## config.mk

```make
export PLATFORM = asap7
export DESIGN_NAME = decoder3_8_seq
export DESIGN_NICKNAME = d
export VERILOG_FILES = /design/src/rtl/decoder3_8_seq.sv
export SDC_FILE = /design/constraint.sdc
export NUM_CORES = 1
export LEC_CHECK = 0
export BUFFER_PORTS_ARGS = -buffer_cell BUFx2_ASAP7_75t_R
export CORE_UTILIZATION = 30
export CORNER = BC
export DETAILED_ROUTE_END_ITERATION = 7
export GPL_ROUTABILITY_DRIVEN = 0
export PLACE_DENSITY = 0.51
export SETUP_SLACK_MARGIN = 40.0
export SLEW_MARGIN = 0
export SYNTH_ARGS = -nofsm -noshare
export SYNTH_HDL_FRONTEND = slang
export SYNTH_SLANG_ARGS = --single-unit
```

## constraint.sdc

```tcl
# times in ps, capacitances in fF
create_clock -name clk -period 380 [get_ports clk]
set_input_delay 76 -clock clk [delete_from_list [all_inputs] [get_ports clk]]
set_output_delay 76 -clock clk [all_outputs]
set_load 0.5 [all_outputs]
```

## src/rtl/decoder3_8_seq.sv

```systemverilog
// Sequential 3-to-8 one-hot decoder: accepts an index over valid/ready, drives its
// one-hot line for HOLD cycles, then GAP zero cycles, with a one-entry holding buffer.
module decoder3_8_seq #(
  parameter int unsigned HOLD  = 4,
  parameter int unsigned GAP   = 1,
  parameter int unsigned CNT_W = 8
) (
  input  logic       clk,
  input  logic       rst,
  input  logic       in_valid,
  output logic       in_ready,
  input  logic [2:0] in_idx,
  output logic [7:0] y,
  output logic       y_valid,
  output logic       busy,
  output logic       done
);

  localparam int unsigned MAX_LOAD = ((HOLD > GAP) ? HOLD : GAP) - 1;

  if (HOLD == 0 || HOLD > 255) begin : g_bad_hold
    $error("decoder3_8_seq: HOLD must be in 1..255");
  end
  if (GAP > 15) begin : g_bad_gap
    $error("decoder3_8_seq: GAP must be in 0..15");
  end
  if (CNT_W == 0 || 64'(MAX_LOAD) >= (64'd1 << CNT_W)) begin : g_bad_cnt_w
    $error("decoder3_8_seq: CNT_W too small for max(HOLD, GAP)-1");
  end

  localparam logic [CNT_W-1:0] ONE       = CNT_W'(1);
  localparam logic [CNT_W-1:0] HOLD_LOAD = CNT_W'(HOLD - 1);
  localparam logic [CNT_W-1:0] GAP_LOAD  = (GAP > 0) ? CNT_W'(GAP - 1) : '0;

  typedef enum logic [1:0] {
    S_IDLE  = 2'd0,
    S_DRIVE = 2'd1,
    S_GAP   = 2'd2
  } state_t;

  state_t           state, state_nx;
  logic [CNT_W-1:0] cnt, cnt_nx;
  logic [7:0]       y_nx;
  logic             y_valid_nx;
  logic             done_nx;
  logic             buf_full, buf_full_nx;
  logic [2:0]       buf_idx, buf_idx_nx;
  logic             transfer;
  logic             have_next;
  logic [2:0]       next_idx;
  logic             launch;

  function automatic logic [7:0] onehot(input logic [2:0] idx);
    onehot = 8'h01 << idx;
  endfunction

  assign in_ready  = ~buf_full;
  assign busy      = (state != S_IDLE);
  assign transfer  = in_valid & in_ready;
  // A buffered index always wins; it can only be full when in_ready is low.
  assign have_next = buf_full | transfer;
  assign next_idx  = buf_full ? buf_idx : in_idx;

  // NOTE: every signal gets a default before the case so no path leaves one unassigned and no latch is inferred.
  always_comb begin
    state_nx    = state;
    cnt_nx      = cnt;
    y_nx        = y;
    y_valid_nx  = y_valid;
    done_nx     = 1'b0;
    buf_full_nx = buf_full;
    buf_idx_nx  = buf_idx;
    launch      = 1'b0;

    case (state)
      S_IDLE: launch = transfer;
      S_DRIVE, S_GAP: begin
        if (transfer) begin
          buf_full_nx = 1'b1;
          buf_idx_nx  = in_idx;
        end
        if (cnt != '0) begin
          cnt_nx  = cnt - ONE;
          done_nx = (state == S_DRIVE) && (cnt == ONE);
        end else if (state == S_DRIVE && GAP > 0) begin
          state_nx   = S_GAP;
          y_nx       = '0;
          y_valid_nx = 1'b0;
          cnt_nx     = GAP_LOAD;
        end else if (have_next) begin
          // Terminal cycle: consume the buffer, or let a same-cycle transfer bypass it.
          launch      = 1'b1;
          buf_full_nx = 1'b0;
        end else begin
          state_nx   = S_IDLE;
          y_nx       = '0;
          y_valid_nx = 1'b0;
        end
      end
      default: state_nx = S_IDLE;
    endcase

    if (launch) begin
      state_nx   = S_DRIVE;
      y_nx       = onehot(next_idx);
      y_valid_nx = 1'b1;
      cnt_nx     = HOLD_LOAD;
      done_nx    = (HOLD == 1);
    end
  end

  // NOTE: non-blocking assignments so every register samples pre-edge values, independent of statement order.
  always_ff @(posedge clk or posedge rst) begin
    if (rst) begin
      state    <= S_IDLE;
      cnt      <= '0;
      y        <= '0;
      y_valid  <= 1'b0;
      done     <= 1'b0;
      buf_full <= 1'b0;
      // NOTE: buf_idx is gated by buf_full, but clearing it keeps reset state fully deterministic.
      buf_idx  <= '0;
    end else begin
      state    <= state_nx;
      cnt      <= cnt_nx;
      y        <= y_nx;
      y_valid  <= y_valid_nx;
      done     <= done_nx;
      buf_full <= buf_full_nx;
      buf_idx  <= buf_idx_nx;
    end
  end

endmodule
```

* Word level (Yosys, flattened, before mapping)
Cells that the tools add are included.
** Storage, ports and cells
- Input port bits :: 6
- Bits in registers :: 24
- Logic and storage cells :: 62
** Cells by class
- Bitwise logic cells :: 3
- Shift operators :: 1
- Equality and inequality tests :: 8
- Muxes and demuxes :: 31
- Reductions and logical operators :: 11
- Add/sub/neg operators :: 1
** Operators with widths (count)
- $mux W8 :: 9
- $mux W1 :: 15
- $eq A8 B1 Y1 const B :: 1
- $mux W2 :: 4
- $reduce_bool A8 Y1 :: 1
- $shl A1 B3 Y8 const A :: 1
- $sub A8 B1 Y8 const B :: 1
- $reduce_and A3 Y1 :: 2
- $ne A2 B2 Y1 const B :: 2
- $ne A4 B4 Y1 const B :: 1
- $pmux W2 S2 :: 1
- $reduce_and A2 Y1 :: 2
- $reduce_bool A2 Y1 :: 2
- $mux W3 :: 1
- $ne A3 B1 Y1 const B :: 1
- $ne A3 B3 Y1 const B :: 1
- $reduce_bool A3 Y1 :: 1
- $eq A2 B1 Y1 const B :: 1
- $eq A2 B2 Y1 const B :: 1
- $logic_not A2 Y1 :: 1
- $pmux W1 S2 :: 1
- $reduce_or A2 Y1 :: 1
- $and A1 B1 Y1 :: 1
- $logic_and A1 B1 Y1 :: 1
- other kinds (2) :: 2

* Logic depth before layout (Yosys ltp)
Gate-level depths: netlist of run 1.
- Depth after elaboration :: 9
- Mapped depth :: 6
- Depth with buffers taken out :: 4

* Worst setup path after synthesis of run 1
No wires, ideal clock.
- Kind :: register to register
- Start :: reg cnt[0]
- End :: reg y[0]
- Setup time :: 14.8 ps
- Stages on the path, launching flop included :: 7
- Data arrival time :: 163.9 ps
- Period minus slack after synthesis :: 178.8 ps
- Slack :: 201.2 ps
- Buffers on the path :: 2
- Required time :: 365.2 ps
- Path through :: DFFASRHQNx1 AND4x1 BUFx6f AO31x2 AND2x4 BUFx12f AO32x2
** Between the ends
- Word-level cells in the longest chain between the ends :: 5
- Elaborated cells between the ends (all ways) :: 8
- Classes of those cells :: 2 x eq/ne; 3 x mux; 3 x reduce/logical
** Ends and longest elaborated chain
- from (decl) :: line 42 : logic [CNT_W-1:0] cnt, cnt_nx;
- from (signal assigned) :: line 125 : cnt <= cnt_nx;
- $reduce_bool A8 Y1 (*) :: line 82 : if (cnt != '0) begin
- $mux W1 :: line 82
- $pmux W1 S2 :: line 75 : case (state)
- $ne A3 B1 Y1 (no line) (tied with other cells)
- $reduce_and A3 Y1 (no line)
- to (signal assigned) :: line 126 : y <= y_nx;
- to (decl) :: line 13 : output logic [7:0] y,
Every way passes the cells marked *; elsewhere a longest branch is shown, timed or not.
A chain may end at the register's enable or synchronous reset.

* Final worst setup path of run 1
- Start :: reg state[1]
- End :: out busy
** Between the ends
- Word-level cells in the longest chain between the ends :: 1
** Ends and longest elaborated chain
- from (decl) :: line 41 : state_t state, state_nx;
- from (signal assigned) :: line 124 : state <= state_nx;
- $reduce_bool A2 Y1 :: line 58 : assign busy = (state != S_IDLE);
- to (decl) :: line 15 : output logic busy,
No other way between the ends.

==> results of run 1 <==
[power groups by stage]
stage | Combinational [mW] | Clock (mW) | Sequential (mW)
final | 0.245 | 0.0429 | 0.180
after global routing | 0.258 | 0.0469 | 0.183
after CTS | 0.247 | 0.0448 | 0.180
after detailed placement | 0.246 | 0 | 0.183
after global placement | 0.244 | 0 | 0.182
after floorplan | 0.225 | 0 | 0.174
[cell type report]
| cell class | instances | area share, % |
|---|---|---|
| multi-input combinational | 77 | 36.89 |
| timing repair buffer | 17 | 5.424 |
| tie | 24 | 4.595 |
| clock inverter | 1 | 0.3191 |
| tap | 58 | 7.403 |
| clock buffer | 3 | 0.9572 |
| sequential | 24 | 39.82 |
| inverter | 24 | 4.595 |
[Yosys cell counts, types with 2 or more instances]
library cell	number	area [um2]
DFFASRHQNx1	24	9.098
INVx1	24	1.050
AO21x1	11	0.9623
NAND2x1	9	0.7873
AND3x1	7	0.6124
AO32x2	7	0.9185
OA21x2	7	0.7144
OR3x1	4	0.3499
AND2x2	3	0.2624
AND4x1	3	0.3062
AOI22x1	3	0.4374
NOR2x1	3	0.2624
OAI21x1	3	0.3499
AO32x1	2	0.2333
AOI211x1	2	0.3499
AOI21x1	2	0.2333
OR2x2	2	0.1750
[worst register-to-register path: stages, from the launching register on]
cell and delay [ps]:
DFFASRHQNx1 61, AND4x1 51, AOI211x1 35, AO211x2 34
AOI22x1 13
[how the worst min path moves through the flow]
| stage | start | cells after the start | end |
|---|---|---|---|
| finish | cnt[7]$_DFFE_PP0P_ | 1 | cnt[7]$_DFFE_PP0P_ |
| global route | cnt[7]$_DFFE_PP0P_ | 1 | cnt[7]$_DFFE_PP0P_ |
| CTS | cnt[7]$_DFFE_PP0P_ | 1 | cnt[7]$_DFFE_PP0P_ |
| detailed placement | cnt[7]$_DFFE_PP0P_ | 1 | cnt[7]$_DFFE_PP0P_ |
| global placement | cnt[7]$_DFFE_PP0P_ | 1 | cnt[7]$_DFFE_PP0P_ |
| floorplan | cnt[7]$_DFFE_PP0P_ | 1 | cnt[7]$_DFFE_PP0P_ |
[stage by stage]
step | power (mW) | instances
global route | 0.4884 | 228
floorplan | 0.3998 | 152
CTS | 0.4722 | 228
detailed placement | 0.4294 | 224
finish | 0.4679 | 228
global placement | 0.4265 | 224
[cell families after synthesis]
| logic type | count (synthesis) |
|---|---|
| AOI/OAI and AO/OA | 42 |
| and+or+nand+nor | 33 |
| buffers and inverters | 27 |
| DFF | 24 |
| xor gates and xnor gates | 2 |
| other | 1 |
[registers in the layout, indices dropped and copies added, names as in the netlist]
name / cells
state: 2
buf_idx: 3
y: 8
cnt: 8
y_valid: 1
buf_full: 1
done: 1
[per-layer routing]
layer,global-route usage (%),vias up,routed length (um)
M1,-,505,-
M2,10.07,727,141
M3,8.370,56,161
M4,1.150,17,18
M5,2.057,0,17
M6,0,0,0
M7,0,-,0
==> flow_metrics.tcl, run 1 <==
set metrics [dict create \
    p_comb_share_pct 52.5 \
    hold_buffers 0 \
    dieArea_um2 99.64 \
    die_h_um 9.982 \
    core-area_um2 62.15 \
    first_pass_iters 3 \
    grtUsageTotal_pct 4.421 \
    synthSimpleGateAreaFrac_pct 15.79 \
    maxSlewHeadroom_pct 54.03 \
    critPathBufInv 1 \
    critPathSlowestCell "DFFASRHQNx1" \
    synthAdderAreaFrac_pct 0 \
    drive_above_1_share_pct 27.65 \
    synth_comb_area_leader "compound AO/OA/AOI/OAI gates" \
    synth_xor_xnor_area_share_pct 1.678 \
    fin_crit_sh_pct 56.44 \
    cts_setup_buffers 0 \
    maxCapViolCount 0 \
    final_cell_mix "INVx1, DFFASRHQNx1, TIEHIx1, BUFx2, AO21x1" \
    worst_clock_skew_ps 3.287 \
    end_kind "primary output" \
    status "completed" \
    seqCellArea_um2 9.098 \
    setup_violations 0 \
    fin_area_um2 22.85 \
    reg2reg_from "cnt[0]$_DFFE_PP0P_" \
    cts.clk_slew.worst_paths_ps 32 \
    cts_made_buffers 3 \
    worst_pin_slew_ps 147.1 \
    syn_area_um2 19.11 \
    grt_max_degree 25 \
    yosysSeqAreaShare_pct 47.60 \
    grt_pass1_vias 1239 \
    hold_path.class "reg -> reg" \
    ant_nets 0 \
    drc 0 \
    rrSetupSlack_ps 175 \
    die_w_um 9.982 \
    cellPowerDensity_nw_per_um2 20480 \
    clk_latency_ps 37 \
    finalWirelength_um 338 \
    holdWs_ps 38.28 \
    initial_core_util_pct 30.75 \
    routedWlPerCell_um 1.482 \
    worst_r2r_path_depth 4 \
    port_buffers 17 \
    post_cts_resized 0 \
    synth-compound-area-share_pct 26.62 \
    cts.sinks 24 \
    syn_area_per_cell_um2 0.1482 \
    cts-root-buf "BUFx2" \
    leakage_nw 9.895 \
    internal-power_mw 0.2676 \
    grt_pass1_wl_um 564 \
    synth_warnings 1 \
    rsz0062_at_grt "no" \
    post-route-util_pct 36.76 \
    period_needed_ps 214.5 \
    synth-async-reset-ratio_pct 100.0 \
    p_switching_mw 0.2003 \
    dp_slack_ps 179.6 \
    tns_ps 0 \
    dp_hpwl_um 257.7 \
    multi_input_area_um2 8.427 \
    dpl_cell_area_um2 22.56 \
    path_class "reg -> out" \
    swShare_pct 42.82 \
    setup_slack_ps 165.5 \
    globalRouteOverflowTotal 0 \
    max_freq_mhz 4662 \
    vias 1305 \
    worst_ep_required_time_ps 304 \
    cts_tree "built" \
    final_nets 177 \
    cp_top_family "flip-flops" \
    cp_num_cells 2 \
    pwr-share-clk_pct 9.2 \
    syn_to_final_growth_pct 19.53 \
    endpoint "busy" \
    hold_violations 0 \
    r2r-end "cnt[5]$_DFFE_PP0P_" \
    cpPeakStageDelay_ps 67 \
    clock_path_buffers 2 \
    h-tree-depth 1 \
    crit_chain "NAND2x1, BUFx2" \
    synthCells 129 \
    detail_route.iter0.violations 27 \
    peakVddDrop_mv 2.321 \
    synthDistinctLibCells 30 \
    critPathMaxFanout 8 \
    critPathLaunch "state[1]$_DFFE_PP0P_" \
    critPathLaunchType "register" \
    vias_per_cell 5.724 \
    num_antenna_cells 0 \
    io_pins 18 \
    crit_arrival_ps 138 \
    core.rowCount 29 \
    synth_flop_cell "DFFASRHQNx1" \
    seqPwrFrac_pct 38.4 \
    n_fill_cell 315 \
    maxSlewViolCount 0 \
    ys_ff_latch 24 \
]
Power figures use the tool's default switching activity.
==> run 2, diff against run 1 <==
==> constraint.sdc (replaced) <==
# times in ps, capacitances in fF
create_clock -name clk -period 210 [get_ports clk]
set_input_delay 42 -clock clk [delete_from_list [all_inputs] [get_ports clk]]
set_output_delay 42 -clock clk [all_outputs]
set_load 0.5 [all_outputs]
==> run 2 against run 1 <==
Power is 100% higher. Critical path depth is 1 higher. Combinational power is 140% higher. Global-route usage is 0.38 points higher. Final cell count is 7.9% higher. Die area stayed put. Final area is 7.7% higher. Clock power is 80% higher. Register-to-register slack worse by 130 ps. Highest routed layer unchanged.
==> flow_metrics.tcl, run 2 (synthesized netlist as in run 1, its figures left out) <==
set metrics [dict create \
    status "completed" \
    first_pass_iters 3 \
    core-area_um2 62.15 \
    die_w_um 9.982 \
    vias 1410 \
    cts_made_buffers 3 \
    dpl_cell_area_um2 23.17 \
    critPathLaunchType "register" \
    total_power_mw 0.9559 \
    drc 0 \
    routedWlPerCell_um 1.524 \
    cellPowerDensity_nw_per_um2 38860 \
    holdWs_ps 18.04 \
    ant_nets 0 \
    h-tree-depth 1 \
    initial_core_util_pct 30.75 \
    grtUsageTotal_pct 4.804 \
    fin_crit_sh_pct 80.82 \
    p_switching_mw 0.3925 \
    peakVddDrop_mv 5.326 \
    maxCapViolCount 0 \
    hp-start "in_idx[0]" \
    globalRouteOverflowTotal 0 \
    num_antenna_cells 0 \
    dp_hpwl_um 274.9 \
    seqPwrFrac_pct 30.4 \
    path_class "reg -> out" \
    maxSlewViolCount 0 \
    dieArea_um2 99.64 \
    worst_pin_slew_ps 152.5 \
    final_nets 195 \
    syn_to_final_growth_pct 28.68 \
    fin_cells 246 \
    grt_pass1_wl_um 615 \
    p_comb_share_pct 61.5 \
    setup_slack_ps 40.29 \
    clock_path_buffers 2 \
    period_needed_ps 169.7 \
    critPathMaxFanout 4 \
    hold_buffers 0 \
    worst_clock_skew_ps 3.842 \
    fin_area_um2 24.60 \
    core.rowCount 29 \
    die_h_um 9.982 \
    place_inst 231 \
    internal-power_mw 0.5633 \
    leakage_nw 12.00 \
    n_fill_cell 317 \
    max_freq_mhz 5892 \
    reg2reg_from "cnt[1]$_DFFE_PP0P_" \
    finalWirelength_um 375 \
    largestRegisters "cnt x8, y x8, buf_idx x3" \
    vias_per_cell 5.732 \
    post-route-util_pct 39.57 \
    maxSlewHeadroom_pct 52.33 \
    final_cell_mix "DFFASRHQNx1, TIEHIx1, INVx1, BUFx2, BUFx3" \
    dp_slack_ps 26.80 \
    drive_above_1_share_pct 36.70 \
    hold_path.class "in -> reg" \
    tns_ps 0 \
    port_buffers 17 \
    critPathLaunch "state[1]$_DFFE_PP0P_" \
    clk_latency_ps 37 \
    cts-root-buf "BUFx2" \
    swShare_pct 41.07 \
    grt_max_degree 25 \
    cts_tree "built" \
    setup_violations 0 \
    multi_input_area_um2 8.602 \
    pwr-share-clk_pct 8.1 \
    detail_route.iter0.violations 21 \
    rsz0062_at_grt "yes" \
    cts.clk_slew.worst_paths_ps 31 \
    end_kind "primary output" \
    seqCellArea_um2 9.098 \
    cts.sinks 24 \
    grt_pass1_vias 1331 \
    crit_arrival_ps 128 \
    worst_ep_required_time_ps 168 \
    io_pins 18 \
    hold_violations 0 \
]
==> run 2: changes by cell type in the layout (fill, tap and decap cells not counted), sizes merged <==
cell / previous run / this run
AND2: 4 / 5
BUF: 20 / 37
==> run 2: layout make-up <==
type / count / share of cell area, %
flip-flops and latches: 24 / 36.99
multi-input cells: 78 / 34.97
repair buffers: 34 / 11.38
well taps: 58 / 6.876
inverters: 24 / 4.327
tie cells: 24 / 4.268
clock buffers: 3 / 0.8892
clock inverters: 1 / 0.2964
==> run 2: worst paths after layout <==
path                       depth (start not counted)                      to  slack (ps)
max                                                3                    busy          40
min                                                2  buf_idx[0]$_DFFE_PP0P_          18
max reg2reg                                        5      cnt[7]$_DFFE_PP0P_          41
min reg2reg                                        2        y[7]$_DFFE_PP0P_          47
max in group asynchronous                          2    state[0]$_DFFE_PP0P_         146
min in group asynchronous                          2          done$_DFF_PP0_          38
==> run 2: critical path, cell delays in order, from the launching register on <==
cell and delay [ps]:
DFFASRHQNx1 47, BUFx3 19, NAND2x1 11, BUFx3 14
==> run 2: power by group through the flow <==
stage                     Combinational (mW)  Sequential, mW  Clock, mW
after floorplan                        0.408           0.316          0
after global placement                 0.505           0.301          0
after detailed placement               0.512           0.302          0
after CTS                              0.555           0.290     0.0817
after global routing                   0.613           0.294     0.0850
final                                  0.588           0.290     0.0774
==> run 2: what timing repair did <==
item,CTS,global route
gates cloned,0,1
setup buffers,7,3
endpoints found under the setup margin,23,13
gates resized for setup,3,2
pin swaps,2,1
hold endpoints to repair,0,0
==> run 2: layer usage <==
layer	track usage, %	wire [um]	up-vias
M7	0	0	-
M6	0	0	0
M5	1.714	12	0
M4	1.315	21	14
M3	9.381	188	42
M2	10.99	153	812
M1	-	-	542
==> run 3, diff against run 2 <==
--- a/config.mk
+++ b/config.mk
@@ -10,7 +10,7 @@
 export CORNER = BC
 export DETAILED_ROUTE_END_ITERATION = 7
 export GPL_ROUTABILITY_DRIVEN = 0
-export PLACE_DENSITY = 0.51
+export PLACE_DENSITY = 0.52
 export SETUP_SLACK_MARGIN = 40.0
 export SLEW_MARGIN = 0
 export SYNTH_ARGS = -nofsm -noshare
==> constraint.sdc (replaced) <==
# times in ps, capacitances in fF
create_clock -name clk -period 140 [get_ports clk]
set_input_delay 28 -clock clk [delete_from_list [all_inputs] [get_ports clk]]
set_output_delay 28 -clock clk [all_outputs]
set_load 0.5 [all_outputs]
==> run 3 against run 2 <==
The run now ends with negative setup slack unresolved. Global-route usage rose by 0.28 points. Count of clock-buffer cells in the layout is the same. Critical path type is now reg -> reg. Power rose by 69%. Sequential power up 51%. Critical path depth rose by 1. Highest routed layer unchanged. Utilization is 4.0 points higher. Critical endpoint is now cnt[5]$_DFFE_PP0P_. Wire length is 4.0% higher. Final area rose by 10%.
==> flow_metrics.tcl, run 3 (synthesized netlist as in run 1, its figures left out) <==
set metrics [dict create \
    status "finished, violations left" \
    violations "negative setup slack" \
    h-tree-depth 1 \
    leakage_nw 15.08 \
    critPathMaxFanout 5 \
    die_h_um 9.982 \
    initial_core_util_pct 30.75 \
    critPathLaunchType "register" \
    grt_pass1_wl_um 649 \
    crit_chain "AND4x2, AOI211x1, AO211x2, AOI22x1" \
    m2_length_um 166 \
    drive_above_1_share_pct 44.76 \
    grt_pass1_vias 1393 \
    dp_hpwl_um 291.2 \
    crit_arrival_ps 192 \
    maxSlewHeadroom_pct 81.17 \
    cts_made_buffers 3 \
    core-area_um2 62.15 \
    path_class "reg -> reg" \
    dieArea_um2 99.64 \
    detail_route.iter0.violations 11 \
    num_antenna_cells 0 \
    tns_ps -505.0 \
    final_cell_mix "BUFx3, DFFASRHQNx1, TIEHIx1, INVx1, AO21x1" \
    setup_violations 26 \
    grt_max_degree 17 \
    io_pins 18 \
    clk_latency_ps 38 \
    finalWirelength_um 390 \
    layout_commonest_cell "BUFx3" \
    hold_path.class "in -> reg" \
    worst_pin_slew_ps 60.24 \
    globalRouteOverflowTotal 0 \
    maxSlewViolCount 0 \
    worst_ep_required_time_ps 166 \
    cts.clk_slew.worst_paths_ps 34 \
    syn_to_final_growth_pct 41.65 \
    clock_path_buffers 2 \
    route.m3.wl_um 182 \
    vias 1517 \
    cts_tree "built" \
    reg2reg_from "cnt[2]$_DFFE_PP0P_" \
    fin_crit_sh_pct 118.2 \
    core.rowCount 29 \
    setup_slack_ps -25.48 \
    cellPowerDensity_nw_per_um2 59640 \
    grtUsageTotal_pct 5.082 \
    largestRegisters "cnt x8, y x8, buf_idx x3" \
    rsz0062_at_grt "yes" \
    die_w_um 9.982 \
    cts-root-buf "BUFx2" \
    ant_nets 0 \
    critPathLaunch "cnt[2]$_DFFE_PP0P_" \
    routedWlPerCell_um 1.455 \
    drc 0 \
    maxCapViolCount 0 \
    end_kind "register" \
    period_needed_ps 165.5 \
    vias_per_cell 5.660 \
    cpPeakStageDelay_ps 48 \
    worst_clock_skew_ps 4.097 \
    cp_top_family "compound AO/OA/AOI/OAI gates" \
    peakVddDrop_mv 8.789 \
    max_freq_mhz 6043 \
    critPathBufInv 0 \
    cts.sinks 24 \
    hold_violations 0 \
    total_power_mw 1.615 \
    port_buffers 17 \
    hp-start "in_idx[0]" \
    first_pass_iters 2 \
    wl_m4_um 25 \
    final_nets 217 \
    critPathSlowestCell "DFFASRHQNx1" \
]
run 3: layout make-up:
class | instances | area [um2]
clock buffers | 3 | 0.2187
clock inverters | 1 | 0.07290
fillers | 341 | 35.08
inverters | 24 | 1.094
multi-input cells | 79 | 8.835
flip-flops and latches | 24 | 9.098
well taps | 58 | 1.691
tie cells | 24 | 1.050
repair buffers | 55 | 5.016
run 3: metal layers:
metal | vias to the layer above | global-route usage, % | part of all wire (%)
M7 | - | 0 | 0
M5 | 0 | 2.142 | 3.8
M3 | 63 | 9.602 | 47
M1 | 588 | - | -
M6 | 0 | 0 | 0
M2 | 849 | 11.85 | 43
M4 | 17 | 1.274 | 6.4
run 3: metrics by stage:
| step | hold WS (ps) | utilization, % | cells | setup slack (ps) | cell area, um2 |
|---|---|---|---|---|---|
| floorplan | 31.43 | - | 152 | -38.67 | 20.21 |
| global placement | 41.16 | 40.93 | 254 | -22.22 | 25.44 |
| detailed placement | 41.44 | 40.93 | 254 | -23.58 | 25.44 |
| CTS | 2.053 | 42.81 | 263 | -24.66 | 26.61 |
| global route | 0.5885 | 43.56 | 268 | -29.37 | 27.08 |
| finish | 3.022 | 43.56 | 268 | -25.48 | 27.08 |
run 3: power by group:
| group | switching (mW) | internal (mW) |
|---|---|---|
| logic | 0.477 | 0.582 |
| clock network | 0.0854 | 0.0337 |
| registers | 0.0683 | 0.369 |
| total | 0.630 | 0.985 |
run 3: what timing repair did:
item                                    CTS  global route
resized for setup                        20             1
pin swaps                                11            12
endpoints found under the hold margin     8             0
setup buffers                             3             4
hold buffers                              1             0
gates cloned                              1             1
endpoints found under the setup margin   36            36
run 3: worst paths after layout:
check / depth (start not counted) / slack [ps] / to
worst max-delay path: 4 / -25 / cnt[5]$_DFFE_PP0P_
max in group asynchronous: 4 / 84 / state[1]$_DFFE_PP0P_
min in group asynchronous: 3 / 10 / cnt[6]$_DFFE_PP0P_
worst min register to register: 2 / 48 / cnt[7]$_DFFE_PP0P_
worst max register to register: 4 / -25 / cnt[5]$_DFFE_PP0P_
worst min-delay path: 2 / 3 / buf_idx[0]$_DFFE_PP0P_
